`config.mk`:
```
export PLATFORM = asap7
export DESIGN_NAME = arbitro_memoria
export DESIGN_NICKNAME = d
export VERILOG_FILES = /design/src/rtl/arbitro_memoria_pkg.sv /design/src/rtl/arbitro_memoria_selector_rr.sv /design/src/rtl/arbitro_memoria.sv
export SDC_FILE = /design/constraint.sdc
export NUM_CORES = 1
export LEC_CHECK = 0
export BUFFER_PORTS_ARGS = -buffer_cell BUFx2_ASAP7_75t_R
export CAP_MARGIN = 20
export CORE_ASPECT_RATIO = 1.5
export CORE_MARGIN = 2
export CORE_UTILIZATION = 40
export CORNER = BC
export CTS_BUF_LIST = BUFx8_ASAP7_75t_R BUFx16f_ASAP7_75t_R
export CTS_CLUSTER_DIAMETER = 10
export DETAILED_ROUTE_END_ITERATION = 12
export GPL_ROUTABILITY_DRIVEN = 1
export PLACE_DENSITY = 0.67
export SYNTH_ARGS = -nofsm -noshare
export SYNTH_HDL_FRONTEND = slang
export SYNTH_SLANG_ARGS = --single-unit
```
`constraint.sdc`:
```
# times in ps, capacitances in fF
create_clock -name clk -period 240 [get_ports clk]
set_input_delay 36 -clock clk [delete_from_list [all_inputs] [get_ports clk]]
set_output_delay 36 -clock clk [all_outputs]
set_load 3 [all_outputs]
```
`src/rtl/arbitro_memoria_pkg.sv`:
```
// ----------------------------------------------------------------------------
// arbitro_memoria_pkg: state encoding and size defaults for the arbiter. Rev 1.0
// ----------------------------------------------------------------------------
`default_nettype none

package arbitro_memoria_pkg;

  localparam int AW_DEF = 4;
  localparam int DW_DEF = 2;

  localparam logic ULTIMO_A = 1'b0;
  localparam logic ULTIMO_B = 1'b1;

  typedef enum logic [1:0] {
    IDLE      = 2'd0,
    ACCESO    = 2'd1,
    RESPUESTA = 2'd2
  } estado_t;

endpackage

`default_nettype wire

```
`src/rtl/arbitro_memoria_selector_rr.sv`:
```
// ----------------------------------------------------------------------------
// selector_rr: two-way round-robin winner pick, one-hot result. Rev 1.0
// ----------------------------------------------------------------------------
`default_nettype none

module selector_rr
  import arbitro_memoria_pkg::*;
(
  input  logic       req_a,
  input  logic       req_b,
  input  logic       ultimo,
  output logic [1:0] ganador
);

  always_comb begin
    ganador = 2'b00;
    if (req_a && req_b) begin
      ganador = (ultimo == ULTIMO_B) ? 2'b01 : 2'b10;
    end else if (req_a) begin
      ganador = 2'b01;
    end else if (req_b) begin
      ganador = 2'b10;
    end
  end

endmodule

`default_nettype wire

```
`src/rtl/arbitro_memoria.sv`:
```
// ----------------------------------------------------------------------------
// arbitro_memoria: arbitrates two requesters onto one memory port. Rev 1.0
// ----------------------------------------------------------------------------
`default_nettype none

module arbitro_memoria
  import arbitro_memoria_pkg::*;
#(
  parameter int AW = AW_DEF,
  parameter int DW = DW_DEF
) (
  input  logic          clk,
  input  logic          rst,
  input  logic          req_a,
  input  logic          req_b,
  input  logic          we_a,
  input  logic          we_b,
  input  logic [AW-1:0] dir_a,
  input  logic [AW-1:0] dir_b,
  input  logic [DW-1:0] dato_a,
  input  logic [DW-1:0] dato_b,
  output logic          ack_a,
  output logic          ack_b,
  output logic [DW-1:0] rdato_a,
  output logic [DW-1:0] rdato_b,
  output logic [1:0]    concesion,
  output logic          ocupado,
  output logic          mem_wre,
  output logic [AW-1:0] mem_dir,
  output logic [DW-1:0] mem_dato,
  input  logic [DW-1:0] mem_dsalida
);

  estado_t       estado_q;
  logic          ultimo_q;
  logic [1:0]    concesion_q;
  logic          ocupado_q;
  logic          ack_a_q;
  logic          ack_b_q;
  logic [DW-1:0] rdato_a_q;
  logic [DW-1:0] rdato_b_q;
  logic          mem_wre_q;
  logic [AW-1:0] mem_dir_q;
  logic [DW-1:0] mem_dato_q;
  logic [1:0]    ganador_d;

  selector_rr u_selector (
    .req_a   (req_a),
    .req_b   (req_b),
    .ultimo  (ultimo_q),
    .ganador (ganador_d)
  );

  // The memory-port registers double as the latched operation, so later
  // changes on we/dir/dato cannot leak into a granted transaction.
  always_ff @(posedge clk or posedge rst) begin
    if (rst) begin
      estado_q    <= IDLE;
      ultimo_q    <= ULTIMO_B;
      concesion_q <= 2'b00;
      ocupado_q   <= 1'b0;
      ack_a_q     <= 1'b0;
      ack_b_q     <= 1'b0;
      rdato_a_q   <= '0;
      rdato_b_q   <= '0;
      mem_wre_q   <= 1'b0;
      mem_dir_q   <= '0;
      mem_dato_q  <= '0;
    end else begin
      ack_a_q   <= 1'b0;
      ack_b_q   <= 1'b0;
      mem_wre_q <= 1'b0;
      case (estado_q)
        IDLE: begin
          if (req_a || req_b) begin
            estado_q    <= ACCESO;
            ocupado_q   <= 1'b1;
            concesion_q <= ganador_d;
            ultimo_q    <= ganador_d[1] ? ULTIMO_B : ULTIMO_A;
            mem_wre_q   <= ganador_d[1] ? we_b   : we_a;
            mem_dir_q   <= ganador_d[1] ? dir_b  : dir_a;
            mem_dato_q  <= ganador_d[1] ? dato_b : dato_a;
          end
        end
        ACCESO: begin
          estado_q <= RESPUESTA;
          if (concesion_q[1]) begin
            rdato_b_q <= mem_dsalida;
            ack_b_q   <= 1'b1;
          end else begin
            rdato_a_q <= mem_dsalida;
            ack_a_q   <= 1'b1;
          end
        end
        RESPUESTA: begin
          estado_q    <= IDLE;
          ocupado_q   <= 1'b0;
          concesion_q <= 2'b00;
        end
        default: begin
          estado_q    <= IDLE;
          ocupado_q   <= 1'b0;
          concesion_q <= 2'b00;
        end
      endcase
    end
  end

  assign ack_a     = ack_a_q;
  assign ack_b     = ack_b_q;
  assign rdato_a   = rdato_a_q;
  assign rdato_b   = rdato_b_q;
  assign concesion = concesion_q;
  assign ocupado   = ocupado_q;
  assign mem_wre   = mem_wre_q;
  assign mem_dir   = mem_dir_q;
  assign mem_dato  = mem_dato_q;

endmodule

`default_nettype wire
```
# --- Word level (Yosys, flattened, before mapping) ---
# Index checks and enable logic that the tools add are counted.
word_totals:
  out_inout_bits: 16
  regBits: 19
  input_bits: 20
  wordCells: 42
classes:
  mux: 20
  reduce_logical: 7
  eq_ne: 2
  bitwise: 2
op_table:
  columns: ["operator", "n"]
  rows:
  - ["$mux W2", 7]
  - ["$mux W1", 9]
  - ["$pmux W2 S2", 2]
  - ["$reduce_and A2 Y1", 4]
  - ["$mux W4", 1]
  - ["$eq A2 B1 Y1 const B", 1]
  - ["$logic_not A2 Y1", 1]
  - ["$ne A2 B2 Y1 const B", 1]
  - ["$not A1 Y1", 2]
  - ["$pmux W1 S2", 1]
  - ["$logic_and A1 B1 Y1", 1]
  - ["$logic_or A1 B1 Y1", 1]

# --- Logic depth before layout (Yosys ltp) ---
# Gate-level depths: netlist of the first run.
logic_depth:
  word_depth: 6
  mapped_depth: 6

# --- By module ---
# Synthesis of the first run repeated with hierarchy kept, for this count alone.
unflattened:
  cells_unflattened: 101
  hier_area_um2: 13.647
by_module_without_submodules:
  columns: ["module", "area_per_inst_um2", "instances", "cells_each"]
  rows:
  - ["arbitro_memoria", 13.370, 1, 98]
  - ["selector_rr", 0.277, 1, 3]

# --- Worst setup path before layout of the first run ---
# Ideal clock, no wire load.
synth_timing:
  kind: "register to register"
  start: "register estado_q[0]"
  end: "register mem_dato_q[0] (netlist: mem_dato[0])"
  t_arrival_ps: 128.2
  t_required_ps: 225.3
  setup_slack_ps: 97.1
  period_less_slack_ps: 142.9
  path_stages_with_launch: 7
  path_buffers: 2
  path_cell_list: "DFFASRHQNx1 > BUFx6f > AND2x4 > OAI21x1 > INVx4 > BUFx12f > OA22x2"
synth_between:
  elab_chain_cells: 2
synth_lines:
  columns: ["element", "line", "text"]
  rows:
  - ["start: declaration", "arbitro_memoria.sv:34", "estado_t estado_q;"]
  - ["start signal: assignment", "arbitro_memoria.sv:58", "estado_q <= IDLE;"]
  - ["start signal: assignment", "arbitro_memoria.sv:76", "estado_q <= ACCESO;"]
  - ["start signal: assignment", "arbitro_memoria.sv:86", "estado_q <= RESPUESTA;"]
  - ["$logic_not A2 Y1", "arbitro_memoria.sv:73", "case (estado_q)"]
  - ["$reduce_and A2 Y1 (no source line)", null, null]
  - ["end signal: assignment", "arbitro_memoria.sv:82", "mem_dato_q <= ganador_d[1] ? dato_b : dato_a;"]
  - ["end: declaration", "arbitro_memoria.sv:44", "logic [DW-1:0] mem_dato_q;"]
# Every way passes these cells.
# A chain may end at the register's enable or synchronous reset.

# --- Worst setup path after layout of the first run ---
layout_timing:
  start: "register estado_q[0]"
  end: "register mem_dir_q[2] (netlist: mem_dir[2])"
layout_between:
  elab_chain_cells: 2
layout_lines:
  columns: ["element", "line", "text"]
  rows:
  - ["$logic_not A2 Y1", "arbitro_memoria.sv:73", null]
  - ["$reduce_and A2 Y1 (no source line)", null, null]
  - ["end signal: assignment", "arbitro_memoria.sv:81", "mem_dir_q <= ganador_d[1] ? dir_b : dir_a;"]
  - ["end: declaration", "arbitro_memoria.sv:43", "logic [AW-1:0] mem_dir_q;"]
# Every way passes these cells.

==> reports/summary.md, run 1 <==
* **Avg Vias per Cell** 4.80
* **clock root buffer** BUFx8
* **unrepaired setup endpoints after global routing** false
* **number of global-route vias before repair** 991
* **shortest period the worst path allows** 155 ps
* **post-route fraction of the period consumed by the critical path** 64.6%
* **Cell variety after synth** 21
* **cts repair resizes** 0
* **Avg Synthesized Cell Area** 0.147 um^2
* **DIE AREA** 97.2 um^2
* **Hold Crit Class** input port to async pin
* **TritonCTS clock tree** built
* **portion of synthesized cell area occupied by the leading cell type** 53.3%
* **clock-pin slew on the worst setup and hold paths** 11 ps
* **Total Negative Setup Slacks** 0 ps
* **GRT Util Overall** 3.59%
* **measured slew at the worst slew-check pin** 115 ps
* **routed wl M4** 27 um
* **sequential area share after synthesis** 53.3%
* **row count** 25
* **fill cell count** 187
* **area growth from synthesis to layout** 36.2%
* **synthesized-area fraction occupied by adder cells** 0%
* **die height** 11.1 um
* **Setup Skew** 1.26 ps
* **post-detailed-route count of antenna-violating nets** 0
* **Max Fclk** 6450 MHz
* **CTS HTree Levels** 1
* **crit end category** register
* **Starting DRT DRC Count** 26
* **I/O Buffers** 35
* **total via count after detailed routing** 940
* **most frequent cells in the layout** BUFx2 (35), INVx1 (20), DFFASRHQNx1 (19), TIEHIx1 (19), AND2x2 (9)
* **mapped cell area** 13.5 um^2
* **die width** 8.74 um
* **effective utilization at floorplan** 43.1%
* **Congestion Overflow GR** 0
* **drt pass-1 iters** 2
* **Worst-Skew Late Latency** 34 ps
* **number of warnings issued by yosys** 1
* **Post-Route WL** 285 um
* **largest area contributor in the netlist** DFFASRHQNx1
* **final-report setup violation count** 0
* **Max-Cap Viols** 0
* **largest net degree at the start of global routing** 20
* **Post-Syn Instances** 92
* **sum of routed wire segments on M2** 94 um
* **most frequent standard cell in the layout excluding fill and tap cells** BUFx2
* **Layout Nets** 167
* **HPWL after detailed placement** 243 um
* **compound-cell area share of the yosys netlist** 20.6%
* **leak pwr** 0.00818 uW
* **area taken by multi-input logic gates** 4.68 um^2
* **data arrival time of the critical path** 175 ps
* **Power Dens Cells** 35,300 nW/um^2
* **VDD IR max** 9100 uV
* **CTS Hold Buffers Added** 0
* **flip-flop and latch count after synthesis** 19
* **CTS max path bufs** 2
* **top cells by area, synth** DFFASRHQNx1 (53%), INVx1 (6.5%), OA22x2 (6.5%), AND2x2 (5.8%), AO21x1 (5.2%)
* **worst stage delay on the critical path** 60 ps
* **area used by sequential logic in the layout** 7.20 um^2
* **startpoint class of the critical path** register
* **Req. time, crit path** 260 ps
* **crit path max fanout** 11
* **synthesized-area fraction occupied by and/or/nand/nor cells** 14.0%
* **placer congestion estimate** 0.502
* **slowest stage cell on the critical path** DFFASRHQNx1
* **Std-Cell Core Area** 31.3 um^2
* **average wire per standard cell** 1.45 um
* **share of final-layout standard cells stronger than drive strength 1** 47.9%
* **final worst setup slack** 84.9 ps
* **crit path kind** register to register
* **number of buffers created by CTS** 3
* **worst max-slew margin expressed relative to the limit** 64.1%
* **crit path cell chain** AND2x4, OAI21x1, INVx4, OA22x2
* **Num Clock Sinks** 19
* **final hold viol count** 0
* **synthesized-area fraction occupied by xor and xnor cells** 0%
* **DRC violations left** 0
* **M3 WL post-DR** 138 um
* **dominant combinational cell family by area after synthesis** compound AO/OA/AOI/OAI gates
* **Max Transition Viols Final** 0
* **diode insertion count for antenna repair** 0
* **global-route wire length before repair** 450 um
* **Placement Setup Slack** 87.7 ps
* **number of placed I/O pins** 36
* **# Post-CTS Setup Buffers** 0
* **result of the run** finished, final reports clean
[state kept, by name, indices dropped and copies added, names as in the netlist]
signal / flops
rdato_b: 2
mem_wre: 1
rdato_a: 2
mem_dato: 2
concesion: 2
ultimo_q: 1
mem_dir: 4
ack_a: 1
ocupado: 1
estado_q: 2
ack_b: 1
[where the power goes]
part	leakage, uW	switching, uW	internal (uW)	total [uW]
Sequential	0.00223	31.5	203	234
Clock	0.000489	39.4	58.0	97.5
Combinational	0.00546	164	153	316
[kinds of logic (layout without fill, tap and decap cells)]
kind of cell / count (synthesis) / after routing
buffers and inverters: 26 / 62
AOI/OAI and AO/OA: 25 / 25
and+or+nand+nor: 21 / 21
DFF: 19 / 19
other: 1 / 19
[path summary, 6_finish.rpt]
check | startpoint | endpoint | slack (ps) | cells past startpoint
hold reg to reg | ocupado | ocupado | 47 | 2
hold / removal | rst | mem_wre | 28 | 2
setup reg to reg | estado_q[0] | mem_dir[2] | 85 | 4
setup / recovery | estado_q[0] | mem_dir[2] | 85 | 4
min in group clk | mem_dsalida[0] | rdato_a[0] | 29 | 3
max in group asynchronous | rst | ultimo_q | 166 | 2
[worst max-delay path: cells and delay by family, from the launching register on]
family	cells	cell delay [ps]
AOI/OAI and AO/OA	2	40
buffers and inverters	1	18
DFF	1	60
and+or+nand+nor	1	21
[cell usage after synthesis]
cell type    instances
AND2x2               9
AND2x4               1
AO21x1               8
AO21x2               1
AOI22x1              1
BUFx12f              1
BUFx3                1
BUFx6f               1
DFFASRHQNx1         19
INVx1               20
INVx2                2
INVx4                1
NAND2x1              1
NOR2x1               3
OA211x2              1
OA21x2               6
OA22x2               6
OAI21x1              2
OR2x2                4
OR3x1                3
TIEHIx1              1
[routing by layer]
| layer | GRT usage (%) | share of wire (%) |
|---|---|---|
| M2 | 6.15 | 33 |
| M3 | 7.29 | 48 |
| M4 | 2.16 | 9.5 |
| M5 | 2.00 | 8.8 |
| M6 | 0 | 0 |
| M7 | 0 | 0 |
[through the flow]
step | hold WS, ps | power (uW) | util [%] | instances | cell area [um^2]
after floorplan | 45.4 | 502 | - | 110 | 14.3
after global placement | 46.9 | 554 | 56.8 | 192 | 17.8
after detailed placement | 47.2 | 559 | 56.8 | 192 | 17.8
after CTS | 28.3 | 656 | 58.7 | 196 | 18.4
after global routing | 27.8 | 673 | 58.7 | 196 | 18.4
final | 27.6 | 648 | 58.7 | 196 | 18.4
[area by class of cell]
cell class / instances / area share (%)
clock buffer: 3 / 2.85
clock inverter: 1 / 0.317
inverter: 23 / 5.87
multi-input combinational: 46 / 25.5
sequential: 19 / 39.2
tap: 50 / 7.93
tie: 19 / 4.52
timing repair buffer: 35 / 13.9
Note: power is estimated with default switching activity, not from simulation.
==> run 2, diff against run 1 <==
--- a/config.mk
+++ b/config.mk
@@ -15,7 +15,7 @@
 export CTS_CLUSTER_DIAMETER = 10
 export DETAILED_ROUTE_END_ITERATION = 12
 export GPL_ROUTABILITY_DRIVEN = 1
-export PLACE_DENSITY = 0.67
+export PLACE_DENSITY = 0.69
 export SYNTH_ARGS = -nofsm -noshare
 export SYNTH_HDL_FRONTEND = slang
 export SYNTH_SLANG_ARGS = --single-unit
==> constraint.sdc (replaced) <==
# times in ps, capacitances in fF
create_clock -name clk -period 130 [get_ports clk]
set_input_delay 19.5 -clock clk [delete_from_list [all_inputs] [get_ports clk]]
set_output_delay 19.5 -clock clk [all_outputs]
set_load 3 [all_outputs]
==> run 2 against run 1 <==
Effect of this change: clock skew increased by 0.14 ps; largest cell class unchanged; first-iteration DRC count shrank 73%; the flow now finishes with violations (negative setup slack); register-to-register slack got worse by 94 ps; critical path depth unchanged; critical endpoint is now mem_dir[0]; sequential share of layout area shrank 2.8 points.
==> reports/summary.md, run 2 (synthesis results as in run 1) <==
* **result of the run** complete, but fails checks
* **failing checks** negative setup slack
* **number of global-route vias before repair** 1,046
* **GRT Util Overall** 3.94%
* **global-route wire length before repair** 488 um
* **sum of routed wire segments on M2** 104 um
* **crit path max fanout** 8
* **die height** 11.1 um
* **placer congestion estimate** 0.524
* **row count** 25
* **Avg Vias per Cell** 4.84
* **routed wl M4** 31 um
* **die width** 8.74 um
* **most frequent standard cell in the layout excluding fill and tap cells** BUFx2
* **effective utilization at floorplan** 43.1%
* **crit path kind** register to register
* **number of buffers created by CTS** 3
* **final worst setup slack** -9.23 ps
* **number of placed I/O pins** 36
* **startpoint class of the critical path** register
* **diode insertion count for antenna repair** 0
* **worst max-slew margin expressed relative to the limit** 82.6%
* **Req. time, crit path** 152 ps
* **total via count after detailed routing** 1,021
* **unrepaired setup endpoints after global routing** true
* **Layout Nets** 182
* **Total Negative Setup Slacks** -90.2 ps
* **HPWL after detailed placement** 254 um
* **drt pass-1 iters** 3
* **worst hold slack** 3.49 ps
* **data arrival time of the critical path** 161 ps
* **Max Fclk** 7180 MHz
* **I/O Buffers** 35
* **crit end category** register
* **TritonCTS clock tree** built
* **Std-Cell Core Area** 31.3 um^2
* **CTS HTree Levels** 1
* **Num Clock Sinks** 19
* **VDD IR max** 17,700 uV
* **post-route fraction of the period consumed by the critical path** 107%
* **final hold viol count** 0
* **area growth from synthesis to layout** 46.5%
* **Post-Route WL** 302 um
* **M3 WL post-DR** 144 um
* **Worst-Skew Late Latency** 34 ps
* **clock-pin slew on the worst setup and hold paths** 12 ps
* **utilization of the core after routing** 63.1%
* **DIE AREA** 97.2 um^2
* **final-report setup violation count** 17
* **Hold Crit Class** input port to async pin
* **Setup Skew** 1.40 ps
* **Max-Cap Viols** 0
* **share of final-layout standard cells stronger than drive strength 1** 53.4%
* **leak pwr** 0.00939 uW
* **highest routed metal layer** M5
* **Starting DRT DRC Count** 7
* **CTS max path bufs** 2
* **most frequent cells in the layout** BUFx2 (35), INVx1 (20), DFFASRHQNx1 (19), TIEHIx1 (19), BUFx3 (13)
* **post-detailed-route count of antenna-violating nets** 0
* **average wire per standard cell** 1.43 um
* **measured slew at the worst slew-check pin** 55.6 ps
* **Power Dens Cells** 65,900 nW/um^2
* **shortest period the worst path allows** 139 ps
* **Congestion Overflow GR** 0
* **Max Transition Viols Final** 0
* **clock root buffer** BUFx8
* **DRC violations left** 0
* **number of flip-flops under the largest register name** 4
* **largest net degree at the start of global routing** 12
-- run 2: cell types whose count changed in the layout (fill, tap and decap cells not counted) --
cell / delta
BUFx3: +13
NAND2x1: -1
NAND2x2: +1
INVx2: +1
BUFx6f: +1
-- run 2: per-layer routing --
layer | vias to the layer above | global-route usage (%)
M7 | - | 0
M6 | 0 | 0
M5 | 0 | 2.34
M4 | 18 | 2.24
M3 | 52 | 7.61
M2 | 548 | 7.22
M1 | 403 | -
-- run 2: timing repair --
| action | CTS | global route |
|---|---|---|
| setup buffers | 1 | 2 |
| setup endpoints to repair | 17 | 18 |
| gates resized for setup | 4 | 0 |
| hold buffers | 1 | 0 |
| hold endpoints to repair | 4 | 0 |
| pin swaps | 3 | 0 |
| gates cloned | 0 | 1 |
-- run 2: path summary, 6_finish.rpt --
kind	startpoint	to	slack, ps	cells past startpoint
setup / recovery	estado_q[1]	mem_dir[0]	-9	4
hold reg to reg	ocupado	ocupado	48	2
max in group asynchronous	rst	concesion[1]	89	4
hold / removal	rst	mem_dato[1]	3	3
min in group clk	mem_dsalida[0]	rdato_a[0]	12	3
setup reg to reg	estado_q[1]	mem_dir[0]	-9	4
-- run 2: power breakdown --
group	total [uW]	switching [uW]	leakage, uW	internal, uW
Sequential	422	47.7	0.00223	374
Clock	181	74.1	0.000489	107
Combinational	701	340	0.00668	361
Total	1300	462	0.00939	842
-- run 2: worst max-delay path, stage by stage (launching register included) --
cell	delay (ps)
DFFASRHQNx1	49
AND2x4	17
OAI21x1	22
INVx2	19
OA22x2	20
-- run 2: metrics by stage --
step | cells | instance area [um^2] | setup slack, ps | power (uW)
5_1_grt | 211 | 19.8 | -13.8 | 1350
4_1_cts | 208 | 19.6 | -8.27 | 1290
3_3_place_gp | 202 | 18.7 | -5.26 | 1080
6_report | 211 | 19.8 | -9.23 | 1300
3_5_place_dp | 202 | 18.7 | -7.17 | 1090
2_1_floorplan | 110 | 14.3 | -12.9 | 926
-- run 2: cell type report --
cell class,instances,area (um^2)
tap,50,1.46
fill,190,11.6
clock inverter,1,0.0583
clock buffer,3,0.525
multi-input combinational,46,4.74
sequential,19,7.20
tie,19,0.831
timing repair inverter,1,0.0583
inverter,23,1.08
timing repair buffer,49,3.83
==> run 3, diff against run 2 <==
--- a/config.mk
+++ b/config.mk
@@ -5,6 +5,7 @@
 export SDC_FILE = /design/constraint.sdc
 export NUM_CORES = 1
 export LEC_CHECK = 0
+export ABC_CLOCK_PERIOD_IN_PS = 130
 export BUFFER_PORTS_ARGS = -buffer_cell BUFx2_ASAP7_75t_R
 export CAP_MARGIN = 20
 export CORE_ASPECT_RATIO = 1.5
@@ -16,6 +17,7 @@
 export DETAILED_ROUTE_END_ITERATION = 12
 export GPL_ROUTABILITY_DRIVEN = 1
 export PLACE_DENSITY = 0.69
+export REMOVE_ABC_BUFFERS = 1
 export SYNTH_ARGS = -nofsm -noshare
 export SYNTH_HDL_FRONTEND = slang
 export SYNTH_SLANG_ARGS = --single-unit
==> run 3 against run 2 <==
Effect of this change: combinational power rose by 3.7%; utilization rose by 0.84 points; flip-flop and latch count did not move; global-route usage rose by 0.086 points; the run still ends with negative setup slack unresolved; sequential power barely moved; worst hold slack improved by 6.8 ps; clock-buffer cell count did not move; die area did not move.
==> reports/summary.md, run 3 (synthesis results as in run 1) <==
* **Max-Cap Viols** 0
* **number of global-route vias before repair** 1,047
* **area growth from synthesis to layout** 48.5%
* **Std-Cell Core Area** 31.3 um^2
* **clock root buffer** BUFx8
* **DRC violations left** 0
* **Num Clock Sinks** 19
* **Starting DRT DRC Count** 30
* **crit path buf inv count** 1
* **measured slew at the worst slew-check pin** 62.9 ps
* **crit path from** estado_q[1]
* **unrepaired setup endpoints after global routing** true
* **slowest stage cell on the critical path** DFFASRHQNx1
* **DIE AREA** 97.2 um^2
* **I/O Buffers** 35
* **post-detailed-route count of antenna-violating nets** 0
* **VDD IR max** 22,900 uV
* **Power Dens Cells** 66,300 nW/um^2
* **Layout Nets** 183
* **TritonCTS clock tree** built
* **placer congestion estimate** 0.491
* **Req. time, crit path** 150 ps
* **leak pwr** 0.00965 uW
* **drt pass-1 iters** 2
* **number of flip-flops under the largest register name** 4
* **clock-pin slew on the worst setup and hold paths** 12 ps
* **start of the worst register-to-register path** estado_q[1]
* **final hold viol count** 0
* **FF-to-FF End** mem_dir[0]
* **die height** 11.1 um
* **number of placed I/O pins** 36
* **Setup Skew** 1.79 ps
* **average wire per standard cell** 1.45 um
* **most frequent standard cell in the layout excluding fill and tap cells** BUFx2
* **Post-Route WL** 308 um
* **Worst-Skew Late Latency** 34 ps
* **utilization of the core after routing** 64.0%
* **share of final-layout standard cells stronger than drive strength 1** 53.1%
* **CTS max path bufs** 2
* **number of buffers created by CTS** 3
* **Max Fclk** 7210 MHz
* **crit end category** register
* **die width** 8.74 um
* **largest net degree at the start of global routing** 11
* **path depth of the worst reg2reg path** 5
* **crit path max fanout** 4
* **effective utilization at floorplan** 43.1%
* **result of the run** complete, but fails checks
* **crit path cell chain** AND2x4, OAI21x1, BUFx3, AO21x1, OA22x2
* **worst max-slew margin expressed relative to the limit** 80.3%
* **HPWL after detailed placement** 249 um
* **final-report setup violation count** 14
* **data arrival time of the critical path** 159 ps
* **post-route fraction of the period consumed by the critical path** 107%
* **Congestion Overflow GR** 0
* **CTS HTree Levels** 1
* **Avg Vias per Cell** 4.81
* **final worst setup slack** -8.66 ps
* **GRT Util Overall** 4.03%
* **shortest period the worst path allows** 139 ps
* **crit path kind** register to register
* **startpoint class of the critical path** register
* **worst stage delay on the critical path** 49 ps
* **worst hold slack** 10.3 ps
* **Hold Crit Class** input port to async pin
* **crit-path leading delay family** flip-flops
* **failing checks** negative setup slack
* **most frequent cells in the layout** BUFx2 (35), INVx1 (21), DFFASRHQNx1 (19), TIEHIx1 (19), BUFx3 (11)
* **row count** 25
* **global-route wire length before repair** 500 um
* **setup slack, reg-to-reg** -9 ps
* **diode insertion count for antenna repair** 0
* **Max Transition Viols Final** 0
* **fill cell count** 192
* **total via count after detailed routing** 1,019
-- run 3: cell count changes in the layout (fill, tap and decap cells not counted) --
cell / before / now
BUFx3: 13 / 11
BUFx6f: 1 / 4
INVx1: 20 / 21
INVx2: 4 / 3
INVx4: 1 / 0
INVx5: 0 / 1
-- run 3: repair_timing --
action | CTS | global route
resized for setup | 5 | 0
cloned | 1 | 0
setup buffers | 6 | 0
setup endpoints to repair | 16 | 16
endpoints found under the hold margin | 8 | 0
hold buffers | 1 | 0
pin swaps | 8 | 2
-- run 3: worst min-delay path, delay by kind of cell --
family / cells / cell delay [ps]
buffers and inverters: 3 / 47
-- run 3: worst max path at each step --
stage	endpoint	slack (ps)	depth (start not counted)
after floorplan	mem_dato[0]	-13	4
after global placement	mem_dir[0]	-6	4
after detailed placement	concesion[0]	-8	5
after CTS	mem_dir[0]	-7	5
after global routing	mem_dir[3]	-11	5
final	mem_dir[0]	-9	5
-- run 3: final cells by class --
type / count / area, um^2 / share of cell area (%)
Tie cell: 19 / 0.831 / 4.15
Timing Repair Buffer: 50 / 4.10 / 20.4
Clock buffer: 3 / 0.525 / 2.62
Multi-Input combinational cell: 46 / 4.74 / 23.6
Inverter: 23 / 1.09 / 5.45
Clock inverter: 1 / 0.0437 / 0.218
Sequential cell: 19 / 7.20 / 35.9
Tap cell: 50 / 1.46 / 7.27
Timing Repair inverter: 1 / 0.0583 / 0.291
-- run 3: routing by layer --
metal  up-vias  GRT usage [%]  routed length, um
M1         405              -                  -
M2         541           7.29                102
M3          54           8.23                157
M4          19           2.20                 30
M5           0           1.96                 18
M6           0              0                  0
M7           -              0                  0
-- run 3: metrics by stage --
step	cells	power (uW)	instance area, um^2	worst slack [ps]	setup TNS [ps]
final	212	1330	20.0	-8.66	-90.0
after global routing	212	1380	20.0	-10.8	-131
after CTS	212	1340	20.0	-6.88	-72.1
after detailed placement	200	1090	18.6	-7.92	-78.1
after global placement	200	1080	18.6	-5.86	-55.4
after floorplan	107	874	13.8	-12.5	-109
-- run 3: power breakdown --
group / switching (uW) / internal [uW] / total, uW
Sequential: 49.3 / 374 / 424
Combinational: 347 / 380 / 727
Clock: 72.0 / 106 / 178
Total: 468 / 860 / 1330
